<file path="src/rtl/pipe_skid_buffer.sv">
// pipe_skid_buffer
// Two-entry skid buffer placed between two pipeline stages. It carries PC,
// instruction, immediate Data and INT fields. Upstream may issue one extra
// beat after downstream stalls; that beat lands in the skid slot.
// All state changes on the falling edge of clk.
//
// Handshake: a beat is accepted on a falling edge when in_valid & in_ready,
// and the head is consumed on the same edge when out_valid & out_ready.
// in_ready depends only on registered state, never on out_ready, so there is
// no combinational ready path through the buffer. Once a beat is offered,
// upstream holds it until it is accepted. Downstream reads the head fields
// whenever out_valid is high.
module pipe_skid_buffer #(
    parameter int PC_WIDTH       = 32,
    parameter int INSTR_WIDTH    = 16,
    parameter int DATA_WIDTH     = 16,
    parameter int FLUSH_KEEPS_PC = 1
) (
    input  logic                   clk,
    input  logic                   reset,
    input  logic                   in_valid,
    output logic                   in_ready,
    input  logic [PC_WIDTH-1:0]    PC_in,
    input  logic [INSTR_WIDTH-1:0] instruction_in,
    input  logic [DATA_WIDTH-1:0]  Data_in,
    input  logic                   INT_in,
    output logic                   out_valid,
    input  logic                   out_ready,
    output logic [PC_WIDTH-1:0]    PC_out,
    output logic [INSTR_WIDTH-1:0] instruction_out,
    output logic [DATA_WIDTH-1:0]  Data_out,
    output logic                   INT_out,
    input  logic                   flush,
    output logic [1:0]             occupancy,
    output logic [1:0]             dbg_state,
    output logic                   dbg_pending_int
);

    // The state encoding equals the number of valid entries, so occupancy is
    // the state register itself.
    localparam logic [1:0] ST_EMPTY = 2'd0;
    localparam logic [1:0] ST_ONE   = 2'd1;
    localparam logic [1:0] ST_FULL  = 2'd2;

    // Registered state.
    logic [1:0]             r_state;
    logic [PC_WIDTH-1:0]    r_head_pc;
    logic [INSTR_WIDTH-1:0] r_head_instr;
    logic [DATA_WIDTH-1:0]  r_head_data;
    logic                   r_head_int;
    logic [PC_WIDTH-1:0]    r_skid_pc;
    logic [INSTR_WIDTH-1:0] r_skid_instr;
    logic [DATA_WIDTH-1:0]  r_skid_data;
    logic                   r_skid_int;
    logic                   r_pending_int;

    // Handshake terms and next-state values.
    logic                   w_in_ready;
    logic                   w_out_valid;
    logic                   w_accept;
    logic                   w_consume;
    logic                   w_in_int;
    logic                   w_head_int_live;
    logic                   w_skid_int_live;
    logic [1:0]             w_state_nxt;
    logic [PC_WIDTH-1:0]    w_head_pc_nxt;
    logic [INSTR_WIDTH-1:0] w_head_instr_nxt;
    logic [DATA_WIDTH-1:0]  w_head_data_nxt;
    logic                   w_head_int_nxt;
    logic [PC_WIDTH-1:0]    w_skid_pc_nxt;
    logic [INSTR_WIDTH-1:0] w_skid_instr_nxt;
    logic [DATA_WIDTH-1:0]  w_skid_data_nxt;
    logic                   w_skid_int_nxt;
    logic                   w_pending_nxt;

    assign w_in_ready  = (r_state != ST_FULL);
    assign w_out_valid = (r_state != ST_EMPTY);
    assign w_accept    = in_valid & w_in_ready;
    assign w_consume   = w_out_valid & out_ready;

    // An interrupt left over from a flushed beat rides on the next accepted beat.
    assign w_in_int = INT_in | r_pending_int;

    // The skid slot keeps stale contents after FULL->ONE, so its INT only
    // counts while the buffer is FULL.
    assign w_head_int_live = w_out_valid & r_head_int;
    assign w_skid_int_live = (r_state == ST_FULL) & r_skid_int;

    // Next-state logic: flush overrides the handshake, and reset overrides
    // both in the register block.
    always_comb begin
        w_state_nxt      = r_state;
        w_head_pc_nxt    = r_head_pc;
        w_head_instr_nxt = r_head_instr;
        w_head_data_nxt  = r_head_data;
        w_head_int_nxt   = r_head_int;
        w_skid_pc_nxt    = r_skid_pc;
        w_skid_instr_nxt = r_skid_instr;
        w_skid_data_nxt  = r_skid_data;
        w_skid_int_nxt   = r_skid_int;
        w_pending_nxt    = r_pending_int;

        if (flush) begin
            // Drop every entry, including a beat accepted on this edge.
            // The interrupts of those entries are kept in pending_int.
            w_state_nxt      = ST_EMPTY;
            w_head_pc_nxt    = (FLUSH_KEEPS_PC != 0) ? r_head_pc : '0;
            w_skid_pc_nxt    = (FLUSH_KEEPS_PC != 0) ? r_skid_pc : '0;
            w_head_instr_nxt = '0;
            w_head_data_nxt  = '0;
            w_head_int_nxt   = 1'b0;
            w_skid_instr_nxt = '0;
            w_skid_data_nxt  = '0;
            w_skid_int_nxt   = 1'b0;
            w_pending_nxt    = r_pending_int | w_head_int_live | w_skid_int_live
                             | (w_accept & INT_in);
        end else begin
            // The accepted beat has absorbed the pending interrupt.
            if (w_accept) begin
                w_pending_nxt = 1'b0;
            end

            case (r_state)
                ST_EMPTY: begin
                    if (w_accept) begin
                        w_head_pc_nxt    = PC_in;
                        w_head_instr_nxt = instruction_in;
                        w_head_data_nxt  = Data_in;
                        w_head_int_nxt   = w_in_int;
                        w_state_nxt      = ST_ONE;
                    end
                end

                ST_ONE: begin
                    if (w_accept && w_consume) begin
                        w_head_pc_nxt    = PC_in;
                        w_head_instr_nxt = instruction_in;
                        w_head_data_nxt  = Data_in;
                        w_head_int_nxt   = w_in_int;
                    end else if (w_accept) begin
                        w_skid_pc_nxt    = PC_in;
                        w_skid_instr_nxt = instruction_in;
                        w_skid_data_nxt  = Data_in;
                        w_skid_int_nxt   = w_in_int;
                        w_state_nxt      = ST_FULL;
                    end else if (w_consume) begin
                        // Head fields stay put so PC_out shows the last head PC.
                        w_state_nxt = ST_EMPTY;
                    end
                end

                ST_FULL: begin
                    // in_ready is low here, so only a consume can happen.
                    if (w_consume) begin
                        w_head_pc_nxt    = r_skid_pc;
                        w_head_instr_nxt = r_skid_instr;
                        w_head_data_nxt  = r_skid_data;
                        w_head_int_nxt   = r_skid_int;
                        w_state_nxt      = ST_ONE;
                    end
                end

                default: begin
                    w_state_nxt = ST_EMPTY;
                end
            endcase
        end
    end

    // Register update on the falling edge, with synchronous reset taking priority.
    always_ff @(negedge clk) begin
        if (reset) begin
            r_state       <= ST_EMPTY;
            r_head_pc     <= '0;
            r_head_instr  <= '0;
            r_head_data   <= '0;
            r_head_int    <= 1'b0;
            r_skid_pc     <= '0;
            r_skid_instr  <= '0;
            r_skid_data   <= '0;
            r_skid_int    <= 1'b0;
            r_pending_int <= 1'b0;
        end else begin
            r_state       <= w_state_nxt;
            r_head_pc     <= w_head_pc_nxt;
            r_head_instr  <= w_head_instr_nxt;
            r_head_data   <= w_head_data_nxt;
            r_head_int    <= w_head_int_nxt;
            r_skid_pc     <= w_skid_pc_nxt;
            r_skid_instr  <= w_skid_instr_nxt;
            r_skid_data   <= w_skid_data_nxt;
            r_skid_int    <= w_skid_int_nxt;
            r_pending_int <= w_pending_nxt;
        end
    end

    // Outputs come only from registers. Payload fields read as zero (NOP)
    // when the head is not valid.
    assign in_ready        = w_in_ready;
    assign out_valid       = w_out_valid;
    assign occupancy       = r_state;
    assign PC_out          = r_head_pc;
    assign instruction_out = w_out_valid ? r_head_instr : '0;
    assign Data_out        = w_out_valid ? r_head_data : '0;
    assign INT_out         = w_out_valid & r_head_int;
    assign dbg_state       = r_state;
    assign dbg_pending_int = r_pending_int;

endmodule

</file>
<file path="config.mk">
export PLATFORM = asap7
export DESIGN_NAME = pipe_skid_buffer
export DESIGN_NICKNAME = d
export VERILOG_FILES = /design/src/rtl/pipe_skid_buffer.sv
export SDC_FILE = /design/constraint.sdc
export NUM_CORES = 1
export LEC_CHECK = 0
export BUFFER_PORTS_ARGS = -buffer_cell BUFx4_ASAP7_75t_R
export CELL_PAD_IN_SITES_DETAIL_PLACEMENT = 1
export CELL_PAD_IN_SITES_GLOBAL_PLACEMENT = 1
export CORE_ASPECT_RATIO = 1.5
export CORE_MARGIN = 1.2
export CORE_UTILIZATION = 47
export CORNER = BC
export DETAILED_ROUTE_END_ITERATION = 16
export PLACE_DENSITY_LB_ADDON = 0.1
export SYNTH_ARGS = -nofsm -noshare
export SYNTH_HDL_FRONTEND = slang
export SYNTH_SLANG_ARGS = --single-unit
</file>
<file path="constraint.sdc">
# times in ps, capacitances in fF
create_clock -name clk -period 332 [get_ports clk]
set_input_delay 66.4 -clock clk [delete_from_list [all_inputs] [get_ports clk]]
set_output_delay 66.4 -clock clk [all_outputs]
set_load 2 [all_outputs]
</file>
* After elaboration in Yosys (flattened, before gate mapping)
Cells that the tools add are included. W data, S select, Z words.
Storage, ports and cells: register bits 133, latch bits 0, RAM bits 0, bits in read-only memories 0, input bits 70, output and inout bits 72, logic and storage cells 66, memories 0
Cells by class: $add $sub $neg 0, multipliers 0, divide/modulo/power cells 0, magnitude comparators 0, equality and inequality tests 8, shifts and indexed selects 0, multiplexer cells 26, bitwise gates (word level) 11, reductions and logical operators 11
Operator list (count):
- $mux W16 | 8
- $mux W32 | 3
- $pmux W16 S3 | 2
- $pmux W32 S3 | 1
- $reduce_and A4 Y1 | 3
- $mux W2 | 5
- $ne A2 B2 Y1 const B | 5
- $pmux W2 S3 | 1
- $and A1 B1 Y1 | 5
- $mux W1 | 5
- $reduce_and A5 Y1 | 1
- $or A1 B1 Y1 | 4
- $reduce_bool A2 Y1 | 2
- $ne A3 B3 Y1 const B | 1
- $pmux W1 S3 | 1
- $reduce_and A3 Y1 | 1
- $reduce_bool A3 Y1 | 1
- $eq A2 B1 Y1 const B | 1
- $eq A2 B2 Y1 const B | 1
- $logic_not A2 Y1 | 1
- $not A1 Y1 | 2
- $reduce_or A2 Y1 | 1
- $logic_and A1 B1 Y1 | 1

* Depth between registers and ports, before layout
Gate-level depths: netlist of run 1.
word-level depth 6, mapped depth 7, depth with buffers taken out 4

==> impl_metrics.py, run 1 <==
metrics = {
    "finish": {
        "fin_area_um2": 123,
        "n_antenna_cell": 0,
        "fin_nets": 977,
        "fin_util_pct": 62.5,
        "drive_above_1_share_pct": 51.9,
        "syn2layout_area_growth_pct": 29.2,
        "multi_input_area_um2": 46.9,
        "fillerInstances": 1437,
        "seq_area_um2": 38.8,
        "instances_no_fill": 1045,
    },
    "yosys": {
        "synth.avg_cell_area_um2": 0.125,
        "synth_top_area_cell": "DFFLQNx1",
        "synth.most_common_cell": "OA211x2",
        "synth_commonest_cells": "162 x OA211x2, 133 x DFFLQNx1, 102 x INVx1",
        "postSynth.asyncResetShare_pct": 0,
        "yosys-top-cells-area": "DFFLQNx1 41%, OA211x2 20%, AO21x1 9.0%",
        "seq_area_frac_synth_pct": 40.8,
        "ys_warn_count": 1,
        "syn_nets": 833,
        "netlist_instances": 763,
        "ys_types": 25,
        "synth-seq-cells": 133,
        "syn_area_um2": 95.1,
        "netlist.area_leader.share_pct": 40.8,
        "ys.flop_type": "DFFLQNx1",
    },
    "setup_path": {
        "arrival_ps": 349,
        "worst_setup_path_start_kind": "flop",
        "path_class": "flop to primary output",
        "cp-end-kind": "primary output",
        "worstPathRequired_ps": 266,
        "worst-path-max-fanout": 8,
    },
    "timing": {
        "whs_ps": 57.9,
        "finalHoldViolCount": 0,
        "setup_ws_ps": -83.6,
        "setup_violations": 72,
        "skew_ps": 3.89,
        "slew_headroom_pct": 59.4,
        "finalMaxSlewViolations": 0,
        "rsz0062_at_grt": "yes",
        "worst_pin_slew_ps": 130,
    },
    "placed_design": {
        "dp_cells": 1007,
        "place.detailed.hpwl_um": 1570,
        "place_area_um2": 113,
        "portBuffers": 141,
        "place_congestion": 0.533,
    },
    "floorplanning": {
        "die-area_um2": 278,
        "chipWidth_um": 14.0,
        "die_y_um": 19.8,
        "io_pins": 142,
        "fp-row-count": 63,
        "core_um2": 197,
        "start_util_pct": 48.4,
    },
    "clock_tree": {
        "cts-buffers-inserted": 17,
        "clkTransAtPathRegs_ps": 12,
        "clock-sinks": 133,
        "root_buffer": "BUFx4",
        "clk-insertion-delay-late_ps": 62,
        "htreeDepth": 4,
        "cts_tree": "built",
        "cts_buffer_depth": 2,
    },
    "pwr": {
        "powerDensity_nw_per_um2": 12100,
        "comb_power_share_pct": 15.2,
        "power.share.sequential_pct": 42.8,
        "p_switching_uw": 375,
        "peakVddDrop_mv": 4.20,
        "p_int_uw": 1110,
        "power_frac_clock_pct": 42.0,
        "switching_share_pct": 25.3,
        "p_leak_uw": 0.0851,
        "p_total_uw": 1480,
    },
    "drt": {
        "wirelength_um": 2350,
        "first_pass_iters": 4,
        "routed_via_density": 7.11,
        "avgRoutedWirePerCell_um": 2.24,
        "drtIter0Drc": 154,
        "vias": 7430,
        "drtAntennaViolNets": 0,
        "drc": 0,
    },
    "global_route": {
        "grt_max_degree": 67,
        "grtUsageTotal_pct": 10.4,
        "grt_pass1_wl_um": 3740,
        "grt_overflow": 0,
        "first_global_vias": 7538,
    },
    "status": {
        "violations": "negative setup slack",
        "status": "complete, but fails checks",
    },
    "worst_hold_path": {
        "hp-class": "flop to flop",
    },
    "run": {
        "drv_cap": 0,
    },
}
placed cells by master, fill, tap and decap left out, types with 3 or more instances in the layout:
cell type	Yosys	layout
OA211x2	162	162
DFFLQNx1	133	132
AO21x1	98	98
INVx1	102	96
BUFx4	0	70
NAND2x1	68	66
BUFx6f	6	57
NOR2x1	69	38
BUFx3	18	38
BUFx4f	1	35
OA21x2	34	34
NOR2x2	0	31
BUFx10	0	16
INVx3	1	6
INVx2	1	5
BUFx12f	3	5
NAND2x2	1	3
AND3x1	3	3
OR3x1	4	3
OAI21x1	3	3
INVx5	0	3
cells by family after synthesis:
family	synth area share [%]
AOI/OAI and AO/OA	33.4
buffers and inverters	12.1
DFF	40.8
and+or+nand+nor	13.7
path summary, 6_finish.rpt:
check / start / endpoint / slack, ps / cells after the start
worst max-delay path: dbg_state[0] / instruction_out[10] / -84 / 4
worst min-delay path: r_head_data[6] / r_head_data[6] / 58 / 2
worst max register to register: dbg_state[0] / r_head_data[3] / 80 / 8
worst min register to register: r_head_data[6] / r_head_data[6] / 58 / 2
layout make-up:
type	instances	area share, %
inverters	104	3.89
clock buffers	21	3.34
flip-flops and latches	133	31.6
repair buffers	202	19.4
multi-input cells	449	38.1
well taps	126	2.99
clock inverters	10	0.700
registers in the layout (all words and copies together) (netlist names):
signal and cells:
PC_out 32, dbg_pending_int 1, dbg_state 2, r_head_data 16, r_head_instr 16, r_head_int 1
r_skid_data 16, r_skid_instr 16, r_skid_int 1, r_skid_pc 32
timing repair:
item,CTS,global route
endpoints found under the setup margin,72,72
gates resized for setup,152,8
hold buffers,0,0
endpoints found under the hold margin,0,0
setup buffers,7,2
pin swaps,1,1
cloned,1,0
critical path, stage by stage, from the launching register on:
cell	delay, ps
DFFLQNx2	45
AND2x6	27
BUFx12f	20
NOR2x2	9
BUFx6f	13
power by group through the flow:
stage               Clock [uW]  Combinational, uW  Sequential (uW)
global route               649                235              636
CTS                        628                226              636
global placement             0                207              650
floorplan                    0                143              650
finish                     623                226              636
detailed placement           0                210              651
metrics by stage:
step           setup TNS [ps]  setup slack (ps)
5_1_grt                 -4265             -89.6
6_report                -3848             -83.6
3_3_place_gp            -4401             -34.1
3_5_place_dp            -4687             -37.9
4_1_cts                 -3968             -82.8
2_1_floorplan           -1889             -19.4
per-layer routing:
metal | track usage (%) | wire length (um) | part of all wire [%] | up-vias
M2 | 20.2 | 807 | 34 | 4086
M7 | 0 | 0 | 0 | -
M1 | - | - | - | 2882
M4 | 2.91 | 169 | 7.2 | 88
M5 | 2.97 | 88 | 3.8 | 0
M6 | 0 | 0 | 0 | 0
M3 | 24.0 | 1280 | 55 | 374
Power figures use the tool's default switching activity.
==> run 2, diff against run 1 <==
- CORE_MARGIN: 1.2 -> default
==> run 2 against run 1 <==
Against the previous run:
- the flow still finishes with violations (negative setup slack)
- count of clock-buffer cells in the layout up 11
- combinational power hardly changed
- global-route usage rose by 0.21 points
- via count rose by 0.27%
- setup slack gained 0.44 ps
- utilization fell by 0.19 points
- sequential power about the same
- sequential share of layout area is 0.40 points lower
- first-iteration DRC count grew 16%
- clock skew up 0.20 ps
==> impl_metrics.py, run 2 (synthesized netlist as in run 1, its figures left out) <==
metrics = {
    "clock_tree": {
        "clk-insertion-delay-late_ps": 63,
        "cts_tree": "built",
        "clock-sinks": 133,
        "holdBufCountCts": 0,
        "clkTransAtPathRegs_ps": 11,
        "root_buffer": "BUFx4",
        "cts_buffer_depth": 2,
        "cts-buffers-inserted": 17,
        "htreeDepth": 4,
    },
    "pwr": {
        "p_leak_uw": 0.0869,
        "peakVddDrop_mv": 4.20,
        "powerDensity_nw_per_um2": 12700,
    },
    "finish": {
        "fin_util_pct": 62.4,
        "drive_above_1_share_pct": 52.7,
        "final_common_cell": "OA211x2",
        "n_antenna_cell": 0,
        "fin_area_um2": 125,
        "layout_common_cells": "162 x OA211x2, 132 x DFFLQNx1, 98 x AO21x1",
        "fin_nets": 978,
        "syn2layout_area_growth_pct": 30.9,
    },
    "global_route": {
        "grt_overflow": 0,
        "grt_max_degree": 67,
        "first_global_vias": 7449,
        "grt_pass1_wl_um": 3630,
        "grtUsageTotal_pct": 10.6,
    },
    "drt": {
        "vias": 7450,
        "wirelength_um": 2290,
        "first_pass_iters": 3,
        "routed_via_density": 7.10,
        "drtIter0Drc": 178,
        "avgRoutedWirePerCell_um": 2.18,
        "drtAntennaViolNets": 0,
        "drc": 0,
    },
    "timing": {
        "slew_headroom_pct": 57.6,
        "worst_pin_slew_ps": 136,
        "finalHoldViolCount": 0,
        "setup_ws_ps": -83.2,
        "skew_ps": 4.09,
        "finalMaxSlewViolations": 0,
        "whs_ps": 59.2,
        "setup_violations": 72,
        "rsz0062_at_grt": "yes",
    },
    "floorplanning": {
        "io_pins": 142,
        "fp-row-count": 64,
        "die-area_um2": 264,
        "chipWidth_um": 13.6,
        "die_y_um": 19.4,
        "core_um2": 200,
        "start_util_pct": 47.6,
    },
    "setup_path": {
        "arrival_ps": 349,
        "worst_setup_path_start_kind": "flop",
        "worstPathRequired_ps": 266,
        "worst-path-max-fanout": 8,
        "cp-end-kind": "primary output",
        "path_class": "flop to primary output",
    },
    "run": {
        "drv_cap": 0,
    },
    "status": {
        "status": "complete, but fails checks",
        "violations": "negative setup slack",
    },
    "placed_design": {
        "place_congestion": 0.529,
        "place_area_um2": 113,
        "portBuffers": 141,
        "place.detailed.hpwl_um": 1510,
        "pre_cts_ws_ps": -38.5,
    },
    "worst_hold_path": {
        "hp-class": "flop to flop",
    },
}
[run 2: final cells by class]
class,instances,area (um^2)
Clock buffer,32,5.79
Inverter,104,4.84
Fill cell,1435,75.2
Sequential cell,133,38.8
Timing Repair Buffer,203,24.3
Tap cell,128,3.73
Multi-Input combinational cell,449,47.0
[run 2: metrics by stage]
step	setup TNS, ps	power [uW]	instances
2_1_floorplan	-1889	792	763
3_3_place_gp	-4386	857	1007
3_5_place_dp	-4558	861	1007
4_1_cts	-4005	1580	1046
5_1_grt	-4296	1610	1049
6_report	-3842	1580	1049
[run 2: final timing paths]
kind,startpoint,to,slack [ps],depth (start not counted)
hold / removal,r_skid_data[0],r_skid_data[0],59,2
setup / recovery,dbg_state[0],Data_out[13],-83,4
setup reg to reg,dbg_state[0],r_head_instr[7],74,8
hold reg to reg,r_skid_data[0],r_skid_data[0],59,2
[run 2: worst max-delay path, stage by stage (launching register included)]
cell and delay (ps):
DFFLQNx2 45, AND2x6 27, BUFx12f 20, NOR2x2 10, BUFx6f 13
[run 2: routing by layer]
metal	global-route usage [%]	routed length, um
M2	21.4	789
M3	23.3	1240
M4	3.30	176
M5	3.40	88
M6	0	0
M7	0	0
[run 2: power breakdown]
part	internal [uW]	switching [uW]
registers	624	12.6
logic	127	101
clock network	475	238
total	1230	352
[run 2: timing repair]
action                                  CTS  global route
gates resized for setup                 156            18
pin swaps                                 1             1
setup buffers                             7             5
endpoints found under the setup margin   72            72
gates cloned                              0             0
==> run 3, diff against run 2 <==
- CORE_UTILIZATION: 47 -> 48
- CTS_BUF_LIST: default -> BUFx8_ASAP7_75t_R
- GPL_TIMING_DRIVEN: default -> 0
==> run 3 against run 2 <==
Against the previous run:
- the run still ends with negative setup slack unresolved
- register-to-register slack better by 37 ps
- flip-flop and latch count stayed put
- final cell count up 3.3%
- sequential power is essentially flat
- count of clock-buffer cells in the layout fell by 12
- critical path depth rose by 1
- final area is 1.5% higher
- power decreased by 13%
- setup slack improved by 4.0 ps
- clock skew fell by 1.1 ps
- combinational power is 4% higher
- critical endpoint is now Data_out[1]
==> impl_metrics.py, run 3 (synthesized netlist as in run 1, its figures left out) <==
metrics = {
    "finish": {
        "n_antenna_cell": 0,
        "fin_nets": 1018,
        "instances_no_fill": 1084,
        "syn2layout_area_growth_pct": 32.8,
        "final_common_cell": "OA211x2",
        "drive_above_1_share_pct": 52.9,
        "fin_util_pct": 64.9,
        "layout_common_cells": "162 x OA211x2, 133 x DFFLQNx1, 100 x INVx1",
        "fin_area_um2": 126,
    },
    "worst_hold_path": {
        "hp-class": "flop to flop",
    },
    "global_route": {
        "grt_max_degree": 17,
        "grtUsageTotal_pct": 12.2,
        "grt_overflow": 0,
        "grt_pass1_wl_um": 3940,
        "first_global_vias": 7820,
    },
    "setup_path": {
        "worst_setup_path_start_kind": "flop",
        "arrival_ps": 345,
        "worstPathRequired_ps": 266,
        "worst-path-max-fanout": 5,
        "path_class": "flop to primary output",
        "cp-end-kind": "primary output",
    },
    "floorplanning": {
        "io_pins": 142,
        "start_util_pct": 48.9,
        "die_y_um": 19.2,
        "core_um2": 195,
        "fp-row-count": 63,
        "die-area_um2": 260,
        "chipWidth_um": 13.5,
    },
    "clock_tree": {
        "cts_buffer_depth": 2,
        "cts-buffers-inserted": 17,
        "root_buffer": "BUFx8",
        "cts_tree": "built",
        "htreeDepth": 4,
        "holdBufCountCts": 0,
        "clk-insertion-delay-late_ps": 48,
        "clock-sinks": 133,
        "clkTransAtPathRegs_ps": 11,
    },
    "drt": {
        "wirelength_um": 2560,
        "top_layer_used": "M5",
        "routed_via_density": 7.02,
        "wl_m4_um": 173,
        "dr_wl_m3_um": 1480,
        "drt-m2-wl_um": 819,
        "drtAntennaViolNets": 0,
        "drtIter0Drc": 172,
        "avgRoutedWirePerCell_um": 2.36,
        "vias": 7613,
        "drc": 0,
        "first_pass_iters": 4,
    },
    "timing": {
        "tns_ps": -3242,
        "finalHoldViolCount": 0,
        "rsz0062_at_grt": "yes",
        "slew_headroom_pct": 85.2,
        "worst_pin_slew_ps": 47.4,
        "finalMaxSlewViolations": 0,
        "skew_ps": 3.01,
        "setup_violations": 72,
        "setup_ws_ps": -79.1,
    },
    "status": {
        "status": "complete, but fails checks",
        "violations": "negative setup slack",
    },
    "pwr": {
        "powerDensity_nw_per_um2": 10900,
        "p_total_uw": 1370,
        "peakVddDrop_mv": 3.90,
        "p_leak_uw": 0.0911,
    },
    "placed_design": {
        "dp_cells": 1028,
        "place_area_um2": 116,
        "place_congestion": 0.543,
        "place.detailed.hpwl_um": 1840,
        "portBuffers": 139,
    },
    "run": {
        "drv_cap": 0,
    },
}
-- run 3: cell count changes in the layout (fill, tap and decap cells not counted), moves of 7 or more --
cell | before | now
BUFx4f | 27 | 37
BUFx12f | 5 | 12
INVx1 | 93 | 100
BUFx10 | 16 | 0
BUFx2 | 6 | 37
BUFx3 | 36 | 29
BUFx6f | 67 | 59
BUFx8 | 0 | 20
BUFx12 | 8 | 0
-- run 3: worst paths after layout --
| check | startpoint | to | slack (ps) | cells after the start |
|---|---|---|---|---|
| setup / recovery | dbg_state[1] | Data_out[1] | -79 | 5 |
| hold / removal | r_head_data[9] | r_head_data[9] | 56 | 2 |
| setup reg to reg | dbg_state[0] | r_head_instr[2] | 111 | 10 |
| hold reg to reg | r_head_data[9] | r_head_data[9] | 56 | 2 |
-- run 3: repair_timing --
action                                  4_1_cts  5_1_grt
setup buffers                                14       13
pin swaps                                     1        4
cloned                                        4        1
endpoints found under the setup margin       72      122
resized for setup                           147       19
-- run 3: layer usage --
| metal | global-route usage [%] | vias to the layer above |
|---|---|---|
| M7 | 0 | - |
| M6 | 0 | 0 |
| M5 | 3.40 | 0 |
| M4 | 3.35 | 93 |
| M3 | 29.7 | 393 |
| M2 | 21.8 | 4164 |
| M1 | - | 2963 |
-- run 3: final cells by class --
type	count	area, um^2
plain buffers	73	8.53
well taps	126	3.67
repair buffers	169	19.7
flip-flops and latches	133	38.8
multi-input cells	450	46.9
inverters	104	4.83
clock inverters	9	0.481
clock buffers	20	3.50
fillers	1477	68.4
-- run 3: where the power goes --
| group | switching [uW] | internal [uW] | total [uW] |
|---|---|---|---|
| clock | 221 | 278 | 499 |
| sequential | 12.0 | 623 | 635 |
| combinational | 106 | 132 | 237 |
-- run 3: worst max-delay path: stages (launching register included) --
cell and delay (ps):
DFFLQNx1 41, BUFx6f 18, AND2x6 24, BUFx12f 18, NOR2x2 9, BUFx6f 13
-- run 3: per-stage QoR --
step           setup WS [ps]  hold slack, ps
2_1_floorplan          -19.4            55.3
3_3_place_gp           -48.6            56.4
3_5_place_dp           -49.0            56.7
4_1_cts                -81.3            56.9
5_1_grt                -85.8            58.4
6_report               -79.1            56.5
